<file path="src/rtl/read_pointer_empty_pkg.sv">
// fifo_pkg: shared async-FIFO widths and Gray/binary pointer helpers.
package fifo_pkg;
  localparam int ADDR_WIDTH = 6;
  localparam int PTR_WIDTH = ADDR_WIDTH + 1;
  typedef logic [PTR_WIDTH-1:0] ptr_t;
  typedef logic [ADDR_WIDTH-1:0] addr_t;
  function automatic ptr_t bin2gray(input ptr_t b);
    return (b >> 1) ^ b;
  endfunction
  function automatic ptr_t gray2bin(input ptr_t g);
    ptr_t b;
    b[PTR_WIDTH-1] = g[PTR_WIDTH-1];
    for (int i = PTR_WIDTH - 2; i >= 0; i--) b[i] = b[i+1] ^ g[i];
    return b;
  endfunction
endpackage

</file>
<file path="src/rtl/read_pointer_empty_gray_to_binary.sv">
// gray_to_binary: combinational Gray-to-binary conversion of a pointer.
module gray_to_binary #(
  parameter int PTR_WIDTH = 7
) (
  input  logic [PTR_WIDTH-1:0] i_gray,
  output logic [PTR_WIDTH-1:0] o_bin
);
  for (genvar g = 0; g < PTR_WIDTH; g++) begin : g_bit
    assign o_bin[g] = ^i_gray[PTR_WIDTH-1:g];
  end
endmodule

</file>
<file path="src/rtl/read_pointer_empty.sv">
// read_pointer_empty: read-domain pointer, RAM read address and registered
// empty / almost-empty / level / sticky-underflow status of the async FIFO.
module read_pointer_empty
  import fifo_pkg::*;
#(
  parameter int unsigned ALMOST_EMPTY_LEVEL = 4
) (
  input  logic                  clock_read,
  input  logic                  read_reset_n,
  input  logic                  read_enable,
  input  logic                  underflow_clear,
  input  logic [PTR_WIDTH-1:0]  sync_write_pointer,
  output logic [ADDR_WIDTH-1:0] read_address,
  output logic [PTR_WIDTH-1:0]  read_pointer,
  output logic                  read_empty,
  output logic                  read_almost_empty,
  output logic [PTR_WIDTH-1:0]  read_level,
  output logic                  read_underflow
);
  localparam ptr_t AE_LEVEL = PTR_WIDTH'(ALMOST_EMPTY_LEVEL);
  ptr_t r_rbin, r_rgray, r_level;
  logic r_empty, r_almost_empty, r_underflow;
  ptr_t w_wbin, w_rbin_next, w_rgray_next, w_level_next;
  logic w_accept;
  gray_to_binary #(.PTR_WIDTH(PTR_WIDTH)) u_g2b (
    .i_gray(sync_write_pointer),
    .o_bin (w_wbin)
  );
  assign w_accept = read_enable & ~r_empty;
  assign w_rbin_next = r_rbin + ptr_t'(w_accept);
  assign w_rgray_next = bin2gray(w_rbin_next);
  // Status is derived from next-state pointers so the last pop flags empty on its own edge.
  assign w_level_next = w_wbin - w_rbin_next;
  always_ff @(posedge clock_read or negedge read_reset_n) begin
    if (!read_reset_n) begin
      r_rbin <= '0;
      r_rgray <= '0;
      r_level <= '0;
      r_empty <= 1'b1;
      r_almost_empty <= 1'b1;
      r_underflow <= 1'b0;
    end else begin
      r_rbin <= w_rbin_next;
      r_rgray <= w_rgray_next;
      r_level <= w_level_next;
      r_empty <= w_rgray_next == sync_write_pointer;
      r_almost_empty <= w_level_next <= AE_LEVEL;
      r_underflow <= (read_enable & r_empty) | (r_underflow & ~underflow_clear);
    end
  end
  assign read_address = r_rbin[ADDR_WIDTH-1:0];
  assign read_pointer = r_rgray;
  assign read_empty = r_empty;
  assign read_almost_empty = r_almost_empty;
  assign read_level = r_level;
  assign read_underflow = r_underflow;
endmodule

</file>
<file path="config.mk">
export PLATFORM = ihp-sg13g2
export DESIGN_NAME = read_pointer_empty
export DESIGN_NICKNAME = d
export VERILOG_FILES = /design/src/rtl/read_pointer_empty_pkg.sv /design/src/rtl/read_pointer_empty_gray_to_binary.sv /design/src/rtl/read_pointer_empty.sv
export SDC_FILE = /design/constraint.sdc
export NUM_CORES = 1
export LEC_CHECK = 0
export BUFFER_PORTS_ARGS = -buffer_cell sg13g2_buf_2
export CAP_MARGIN = 10
export CORE_ASPECT_RATIO = 1.5
export CORE_UTILIZATION = 40
export CTS_CLUSTER_SIZE = 4
export DETAILED_ROUTE_END_ITERATION = 7
export HOLD_SLACK_MARGIN = 0.12
export PLACE_DENSITY = 0.62
export SLEW_MARGIN = 20
export SYNTH_ARGS = -nofsm -noshare
export SYNTH_HDL_FRONTEND = slang
export SYNTH_SLANG_ARGS = --single-unit
</file>
<file path="constraint.sdc">
create_clock -name clock_read -period 2 [get_ports clock_read]
set_input_delay 0.2 -clock clock_read [delete_from_list [all_inputs] [get_ports clock_read]]
set_output_delay 0.2 -clock clock_read [all_outputs]
set_load 0.1 [all_outputs]
</file>
==> flow_summary.json, run 1 <==
{
  "fmax_mhz": 559.5,
  "ys_seq_area_frac": 0.3295,
  "synth_top_area_frac": 0.3295,
  "drtPass1Iterations": 4,
  "core_um2": 8208,
  "cts_made_buffers": 5,
  "power.switching_mw": 1.647,
  "antenna_left": 0,
  "crit_type": "reg -> reg",
  "avgRoutedWirePerCell_um": 24.14,
  "dr_total_vias": 1858,
  "regArea_um2": 1127,
  "arrival_ns": 1.85,
  "grt-ovfl-total": 0,
  "start_kind": "flop",
  "synthCells": 234,
  "maxSlewViolCount": 0,
  "antenna_cells": 0,
  "grt.total_usage": 0.06243,
  "place_congestion": 0.4721,
  "cts-hold-fix-buffers": 0,
  "synth_fp_nets": 245,
  "htreeDepth": 2,
  "powerDensity_nw_per_um2": 857.5,
  "grt_pass1_vias": 1719,
  "intPower_mw": 1.629,
  "ys_ff_latch": 23,
  "crit_required_ns": 2.06,
  "dieArea_um2": 16380,
  "synth_area_leaders": "dfrbpq_1 33%, xnor2_1 12%, o21ai_1 5.3%",
  "drive_gt1_frac": 0.1610,
  "finalSetupViolations": 0,
  "drv_fanout": 0,
  "slew_headroom": 0.8806,
  "maxCapViolCount": 0,
  "fin_crit_sh": 0.8937,
  "setup_tns_ns": 0,
  "swShare": 0.5026,
  "postLayoutSetupSlackWorst_ns": 0.2126,
  "antenna_found_initial": 0,
  "holdPathStages": 3,
  "skew_ns": 0.007876,
  "comb_power_share": 0.634,
  "grt_max_degree": 9,
  "hp-class": "in -> reg",
  "worstSkewPairLatency_ns": 0.20,
  "placed_cells": 283,
  "p_leak_nw": 284.9,
  "status": "finished clean",
  "dpl_worst_slack_ns": 0.1844,
  "cts.repair.resized": 0,
  "synth_cell_types": 33,
  "cts_tree": "done",
  "clk_path_buf_depth": 2,
  "routed-wl-metal3_um": 2440,
  "worstPathMaxFanout": 7,
  "io_pins": 34,
  "die_h_um": 148.3,
  "instances_no_fill": 292,
  "worst_pin_slew_ns": 0.2993,
  "place_area_um2": 3721,
  "area_growth_pct": 11.72,
  "viasPerCell": 6.363,
  "cts-root-buf": "buf_4",
  "multi_input_area_um2": 2009,
  "yosysTopAreaCell": "dfrbpq_1",
  "stdcell_area_um2": 3821,
  "fin_nets": 304,
  "drt_iter0_markers": 146,
  "n_tap_cell": 0,
  "syn_area_um2": 3420,
  "reg2regPathDepth": 10,
  "initial_core_util": 0.4167,
  "fin_crit_ns": 1.787,
  "drc_errors": 0,
  "fillers": 535,
  "drt_wl_total_um": 7049,
  "ir_drop_v": 0.003278,
  "cts_sinks": 23,
  "dp_hpwl_um": 5747,
  "die_w_um": 110.5,
  "seqPwrFrac": 0.306,
  "dr_wl_metal4_um": 574,
  "synth_warnings": 1,
  "end_kind": "flop",
  "metal2Wirelength_um": 4034,
  "hold_viol": 0,
  "rows": 29,
  "grt_pass1_wl_um": 11310,
  "path_clk_slew_ns": 0.04,
  "cts_setup_buffers": 0,
  "portBuffers": 33,
  "rsz0062_at_grt": "false",
  "p_clk_frac": 0.060,
  "syn-mean-instance-area_um2": 14.62
}
power by group through the flow:
stage          Combinational, mW  Sequential [mW]  Clock (mW)
2_1_floorplan               1.09             1.66           0
3_3_place_gp                2.06             1.01           0
3_5_place_dp                2.06             1.01           0
4_1_cts                     2.07             1.00       0.210
5_1_grt                     2.25             1.02       0.228
6_report                    2.08             1.00       0.198
routing by layer:
layer	up-vias	track usage	share of wire
Metal1	954	-	-
Metal2	824	0.1931	0.57
Metal3	80	0.06997	0.35
Metal4	0	0.004442	0.081
Metal5	-	0	0
critical path: stages (launching register included):
cell and delay (ns):
dfrbpq_1 0.25, nand4_1 0.23, xnor2_1 0.15, inv_1 0.10
nor2_1 0.11, a221oi_1 0.09, nor3_2 0.21, buf_1 0.18
nand2_1 0.08, a221oi_1 0.15, xnor2_1 0.11
final cells by class:
class                   count  area share
multi-input cells         185      0.5256
flip-flops and latches     23      0.2949
repair buffers             68      0.1448
clock buffers               5     0.01899
inverters                  10     0.01425
clock inverters             1    0.001425
path summary, 6_finish.rpt:
check / start / to / slack (ns)
max: r_rbin[1] / read_level[5] / 0.21
min in group asynchronous: read_reset_n / read_pointer[1] / 0.20
min: underflow_clear / read_underflow / 0.19
max in group asynchronous: read_reset_n / read_level[5] / 1.29
max reg2reg: r_rbin[1] / read_level[5] / 0.21
min reg2reg: read_underflow / read_underflow / 0.35
registers in the layout (all words and copies together) (netlist names):
| name | flops |
|---|---|
| r_rbin | 7 |
| read_almost_empty | 1 |
| read_level | 7 |
| read_pointer | 6 |
| read_underflow | 1 |
| read_empty | 1 |
layout by cell type (no fill, tap or decap), types with 5 or more instances in the layout:
cell type  instances
a221oi_1           7
a21oi_1           10
xor2_1             9
xnor2_1           28
nor4_1            12
buf_1             35
inv_1             11
nand3_1            9
dfrbpq_1          23
nand2_1           16
nor3_1            11
o21ai_1           20
buf_2             33
buf_4              5
nor2_1            23
nand4_1            5
synth_stat cells, drive strengths merged:
library cell,number
buf,16
nor2,23
o21ai,20
a21oi,10
or4,1
nand2b,3
nand4,5
nor3,12
a22oi,2
dfrbpq,23
or3,3
a21o,4
nor2b,3
mux2,5
xor2,9
nand2,17
nand3,9
a221oi,7
or2,2
and2,5
nor4,14
inv,10
xnor2,28
and3,3
logic make-up (layout without fill, tap and decap cells):
family                 after synthesis  after routing  share of synthesized area
multiplexers                         5              5                    0.02759
AO/OA/AOI/OAI                       43             43                     0.1305
buffers and inverters               26             84                    0.08329
XOR/XNOR                            37             37                     0.1570
AND/OR/NAND/NOR                    100            100                     0.2722
flip-flops                          23             23                     0.3295
metrics by stage:
step	util	total power, mW	hold slack [ns]
after global routing	0.4655	3.491	0.1849
final	0.4655	3.276	0.1938
after detailed placement	0.4534	3.075	0.3395
after global placement	0.4534	3.070	0.3310
after CTS	0.4629	3.284	0.1863
after floorplan	-	2.751	0.2970
No activity file was read; power rests on OpenSTA's default activity.
==> inputs of run 2 (changes only) <==
==> constraint.sdc (replaced) <==
create_clock -name clock_read -period 2 [get_ports clock_read]
set_input_delay 0.4 -clock clock_read [delete_from_list [all_inputs] [get_ports clock_read]]
set_output_delay 0.4 -clock clock_read [all_outputs]
set_load 0.1 [all_outputs]
==> run 2 against run 1 <==
Net effect: sequential share of layout area fell by 0.48 points; total power rose by 1.4%; flip-flop and latch count did not move; non-clock buffer count rose by 4; final cell count rose by 1.4%; register-to-register slack improved by 0.08 ns.
==> flow_summary.json, run 2 (synthesis gave the netlist of run 1 again) <==
{
  "status": "finished clean",
  "fillers": 530,
  "worstPathMaxFanout": 8,
  "multi_input_area_um2": 2019,
  "avgRoutedWirePerCell_um": 23.71,
  "place_congestion": 0.4696,
  "cts_sinks": 23,
  "power.switching_mw": 1.655,
  "hold_viol": 0,
  "cts-hold-fix-buffers": 0,
  "routed-wl-metal3_um": 2559,
  "arrival_ns": 1.88,
  "rows": 29,
  "layout_commonest_cell": "buf_2",
  "stdcell_area_um2": 3885,
  "start_kind": "primary input",
  "dr_total_vias": 1845,
  "fin_crit_sh": 0.9000,
  "layout_common_cells": "37 x buf_2, 34 x buf_1, 28 x xnor2_1",
  "fmax_mhz": 555.6,
  "dp_hpwl_um": 5711,
  "dieArea_um2": 16380,
  "drc_errors": 0,
  "ir_drop_v": 0.006269,
  "io_pins": 34,
  "htreeDepth": 2,
  "intPower_mw": 1.667,
  "skew_ns": 0.008396,
  "regArea_um2": 1127,
  "cts_tree": "done",
  "worstSkewPairLatency_ns": 0.19,
  "area_growth_pct": 13.58,
  "seqPwrFrac": 0.302,
  "path_clk_slew_ns": 0.05,
  "initial_core_util": 0.4167,
  "worst_pin_slew_ns": 0.2954,
  "drive_gt1_frac": 0.1791,
  "viasPerCell": 6.233,
  "r2r_setup_slack_ns": 0.29,
  "post-route-util": 0.4733,
  "fin_nets": 308,
  "cts_made_buffers": 5,
  "setup_tns_ns": 0,
  "antenna_found_initial": 0,
  "dr_wl_metal4_um": 216,
  "grt-ovfl-total": 0,
  "drv_fanout": 0,
  "place_area_um2": 3794,
  "end_kind": "flop",
  "dpl_worst_slack_ns": 0.006638,
  "cts-root-buf": "buf_4",
  "rsz0062_at_grt": "false",
  "maxCapViolCount": 0,
  "grt_pass1_vias": 1772,
  "p_leak_nw": 282.4,
  "antenna_cells": 0,
  "portBuffers": 33,
  "postLayoutSetupSlackWorst_ns": 0.2001,
  "grt_pass1_wl_um": 11300,
  "cts_setup_buffers": 0,
  "powerDensity_nw_per_um2": 855.4,
  "clk_path_buf_depth": 2,
  "p_clk_frac": 0.059,
  "swShare": 0.4982,
  "crit_type": "in -> reg",
  "drt_wl_total_um": 7018,
  "maxSlewViolCount": 0,
  "grt_max_degree": 9,
  "core_um2": 8208,
  "cts.repair.resized": 0,
  "grt.total_usage": 0.06192,
  "comb_power_share": 0.640,
  "n_tap_cell": 0,
  "hp-class": "reg -> reg",
  "antenna_left": 0,
  "crit_required_ns": 2.08,
  "metal2Wirelength_um": 4242,
  "die_h_um": 148.3,
  "die_w_um": 110.5,
  "finalSetupViolations": 0,
  "drtPass1Iterations": 4,
  "drt_iter0_markers": 122,
  "slew_headroom": 0.8822,
  "fin_crit_ns": 1.800
}
-- run 2: final cells by class --
class                           instances  area share
Multi-Input combinational cell        185      0.5199
Clock buffer                            5     0.01868
Clock inverter                          1    0.001401
Inverter                               10     0.01401
Sequential cell                        23      0.2901
Timing Repair Buffer                   72      0.1560
-- run 2: stage by stage --
step / power, mW / std cells / hold WS, ns
2_1_floorplan: 2.751 / 234 / 0.4173
3_3_place_gp: 3.119 / 290 / 0.3285
3_5_place_dp: 3.126 / 290 / 0.3238
4_1_cts: 3.328 / 296 / 0.3359
5_1_grt: 3.523 / 296 / 0.3565
6_report: 3.323 / 296 / 0.3359
-- run 2: power groups by stage --
stage                     Clock (mW)  Sequential, mW  Combinational [mW]
after CTS                      0.203            1.00                2.12
final                          0.195            1.00                2.13
after floorplan                    0            1.66                1.09
after global routing           0.221            1.02                2.28
after detailed placement           0            1.01                2.11
after global placement             0            1.01                2.11
-- run 2: final timing paths --
path                                       start           endpoint  cells past startpoint
setup / recovery           sync_write_pointer[6]  read_almost_empty                     11
hold / removal                         r_rbin[6]          r_rbin[6]                      1
setup reg to reg                       r_rbin[1]  read_almost_empty                      9
hold reg to reg                        r_rbin[6]          r_rbin[6]                      1
max in group asynchronous           read_reset_n      read_level[4]                      2
min in group asynchronous           read_reset_n          r_rbin[2]                      2
-- run 2: worst max-delay path, cell delays in order --
cell and delay (ns):
buf_2 0.07, xor2_1 0.17, xnor2_1 0.15, buf_1 0.12, xor2_1 0.17, a21oi_1 0.13
nor3_2 0.18, buf_8 0.13, nor3_1 0.04, nor4_1 0.19, a21o_1 0.14
-- run 2: per-layer routing --
layer / GRT usage / vias up / share of wire
Metal1: - / 962 / -
Metal2: 0.1871 / 843 / 0.60
Metal3: 0.07589 / 40 / 0.36
Metal4: 0 / 0 / 0.031
Metal5: 0 / - / 0
==> inputs of run 3 (changes only) <==
Settings changed: CORE_UTILIZATION 40 to 50, PLACE_DENSITY 0.62 to 0.74.
==> run 3 against run 2 <==
Net effect: clock-buffer cell count unchanged; critical path type unchanged; flip-flop and latch count unchanged; register-to-register slack got worse by 0.08 ns; total power decreased by 1.1%; critical path depth decreased by 1; via count increased by 0.87%; fmax decreased by 0.89%; sequential share of layout area about the same; critical endpoint unchanged; largest cell class unchanged; sequential power about the same.
==> flow_summary.json, run 3 (synthesis gave the netlist of run 1 again) <==
{
  "holdPathStages": 1,
  "ir_drop_v": 0.004461,
  "worstSkewPairLatency_ns": 0.19,
  "n_tap_cell": 0,
  "io_pins": 34,
  "layout_common_cells": "38 x buf_1, 36 x buf_2, 28 x xnor2_1",
  "worstHoldStart": "r_rbin[6]",
  "rsz0062_at_grt": "false",
  "min_to": "r_rbin[6]",
  "crit_required_ns": 2.07,
  "core_um2": 6604,
  "grt_pass1_wl_um": 10910,
  "drv_fanout": 0,
  "powerDensity_nw_per_um2": 847.1,
  "cts_made_buffers": 5,
  "hold_viol": 0,
  "rows": 26,
  "cts_sinks": 23,
  "drive_gt1_frac": 0.1711,
  "antenna_found_initial": 0,
  "finalSetupViolations": 0,
  "drc_errors": 0,
  "grt.total_usage": 0.07020,
  "finalPower_mw": 3.287,
  "cts-hold-fix-buffers": 0,
  "avgRoutedWirePerCell_um": 22.54,
  "fmax_mhz": 550.6,
  "skew_ns": 0.004404,
  "slew_headroom": 0.8673,
  "grt-ovfl-total": 0,
  "htreeDepth": 2,
  "maxCapViolCount": 0,
  "setup_tns_ns": 0,
  "hp-class": "reg -> reg",
  "worstPathMaxFanout": 7,
  "die_w_um": 102.5,
  "clk_path_buf_depth": 2,
  "fin_nets": 310,
  "start_kind": "primary input",
  "viasPerCell": 6.245,
  "dr_total_vias": 1861,
  "maxSlewViolCount": 0,
  "arrival_ns": 1.89,
  "r2r-start": "r_rbin[2]",
  "dp_hpwl_um": 5513,
  "cts-root-buf": "buf_4",
  "cts_tree": "done",
  "worst_pin_slew_ns": 0.3328,
  "r2r_end": "read_almost_empty",
  "stdcell_area_um2": 3881,
  "grt_pass1_vias": 1734,
  "place_congestion": 0.4842,
  "place_area_um2": 3792,
  "reg2regPathDepth": 9,
  "drt_iter0_markers": 219,
  "cts_setup_buffers": 0,
  "p_leak_nw": 186.2,
  "area_growth_pct": 13.47,
  "r2r_setup_slack_ns": 0.21,
  "portBuffers": 33,
  "end_kind": "flop",
  "grt_max_degree": 9,
  "cp-startpoint": "sync_write_pointer[6]",
  "post-route-util": 0.5876,
  "dieArea_um2": 13970,
  "antenna_left": 0,
  "whs_ns": 0.3414,
  "antenna_cells": 0,
  "status": "finished clean",
  "cts.repair.resized": 0,
  "drt_wl_total_um": 6716,
  "layout_commonest_cell": "buf_1",
  "fillers": 381,
  "drtPass1Iterations": 4,
  "fin_crit_sh": 0.9080,
  "fin_crit_ns": 1.816,
  "path_clk_slew_ns": 0.04,
  "initial_core_util": 0.5179,
  "die_h_um": 136.3,
  "crit_type": "in -> reg"
}
## run 3: cell count changes in the layout (fill, tap and decap cells not counted), sizes merged
cell,delta
buf,+2
## run 3: stage by stage
step / setup slack [ns] / std cells
global placement: 0.06848 / 292
finish: 0.1839 / 298
floorplan: 0.003316 / 234
CTS: 0.1908 / 298
detailed placement: 0.02207 / 292
global route: 0.04143 / 298
## run 3: layout make-up
type	instances	area [um2]	area share
flip-flops and latches	23	1127	0.2903
multi-input cells	185	2019	0.5203
clock buffers	5	72.58	0.01870
clock inverters	1	5.443	0.001403
repair buffers	74	602.4	0.1552
inverters	10	54.43	0.01403
## run 3: worst max-delay path, cell delays in order
cell and delay, ns:
buf_2 0.07, xor2_1 0.14, xnor2_1 0.19, xor2_1 0.21, a21oi_1 0.14, nor3_2 0.20
buf_2 0.16, nor4_1 0.05, nor4_1 0.18, a21o_1 0.14
## run 3: how the worst max path moves through the flow
stage                         to  cells past startpoint
2_1_floorplan  read_almost_empty                     10
3_3_place_gp       read_level[5]                     10
3_5_place_dp   read_almost_empty                     10
4_1_cts        read_almost_empty                      9
5_1_grt        read_almost_empty                     10
6_report       read_almost_empty                     10
## run 3: per-layer routing
metal / GRT usage / up-vias / wire [um]
Metal5: 0 / - / 0
Metal4: 0.005852 / 0 / 460
Metal3: 0.07878 / 66 / 2334
Metal2: 0.2206 / 827 / 3922
Metal1: - / 968 / -
## run 3: power by group
part	total [mW]	internal (mW)	switching (mW)
clock network	0.195	0.0938	0.101
registers	1.01	0.930	0.0766
logic	2.09	0.621	1.46
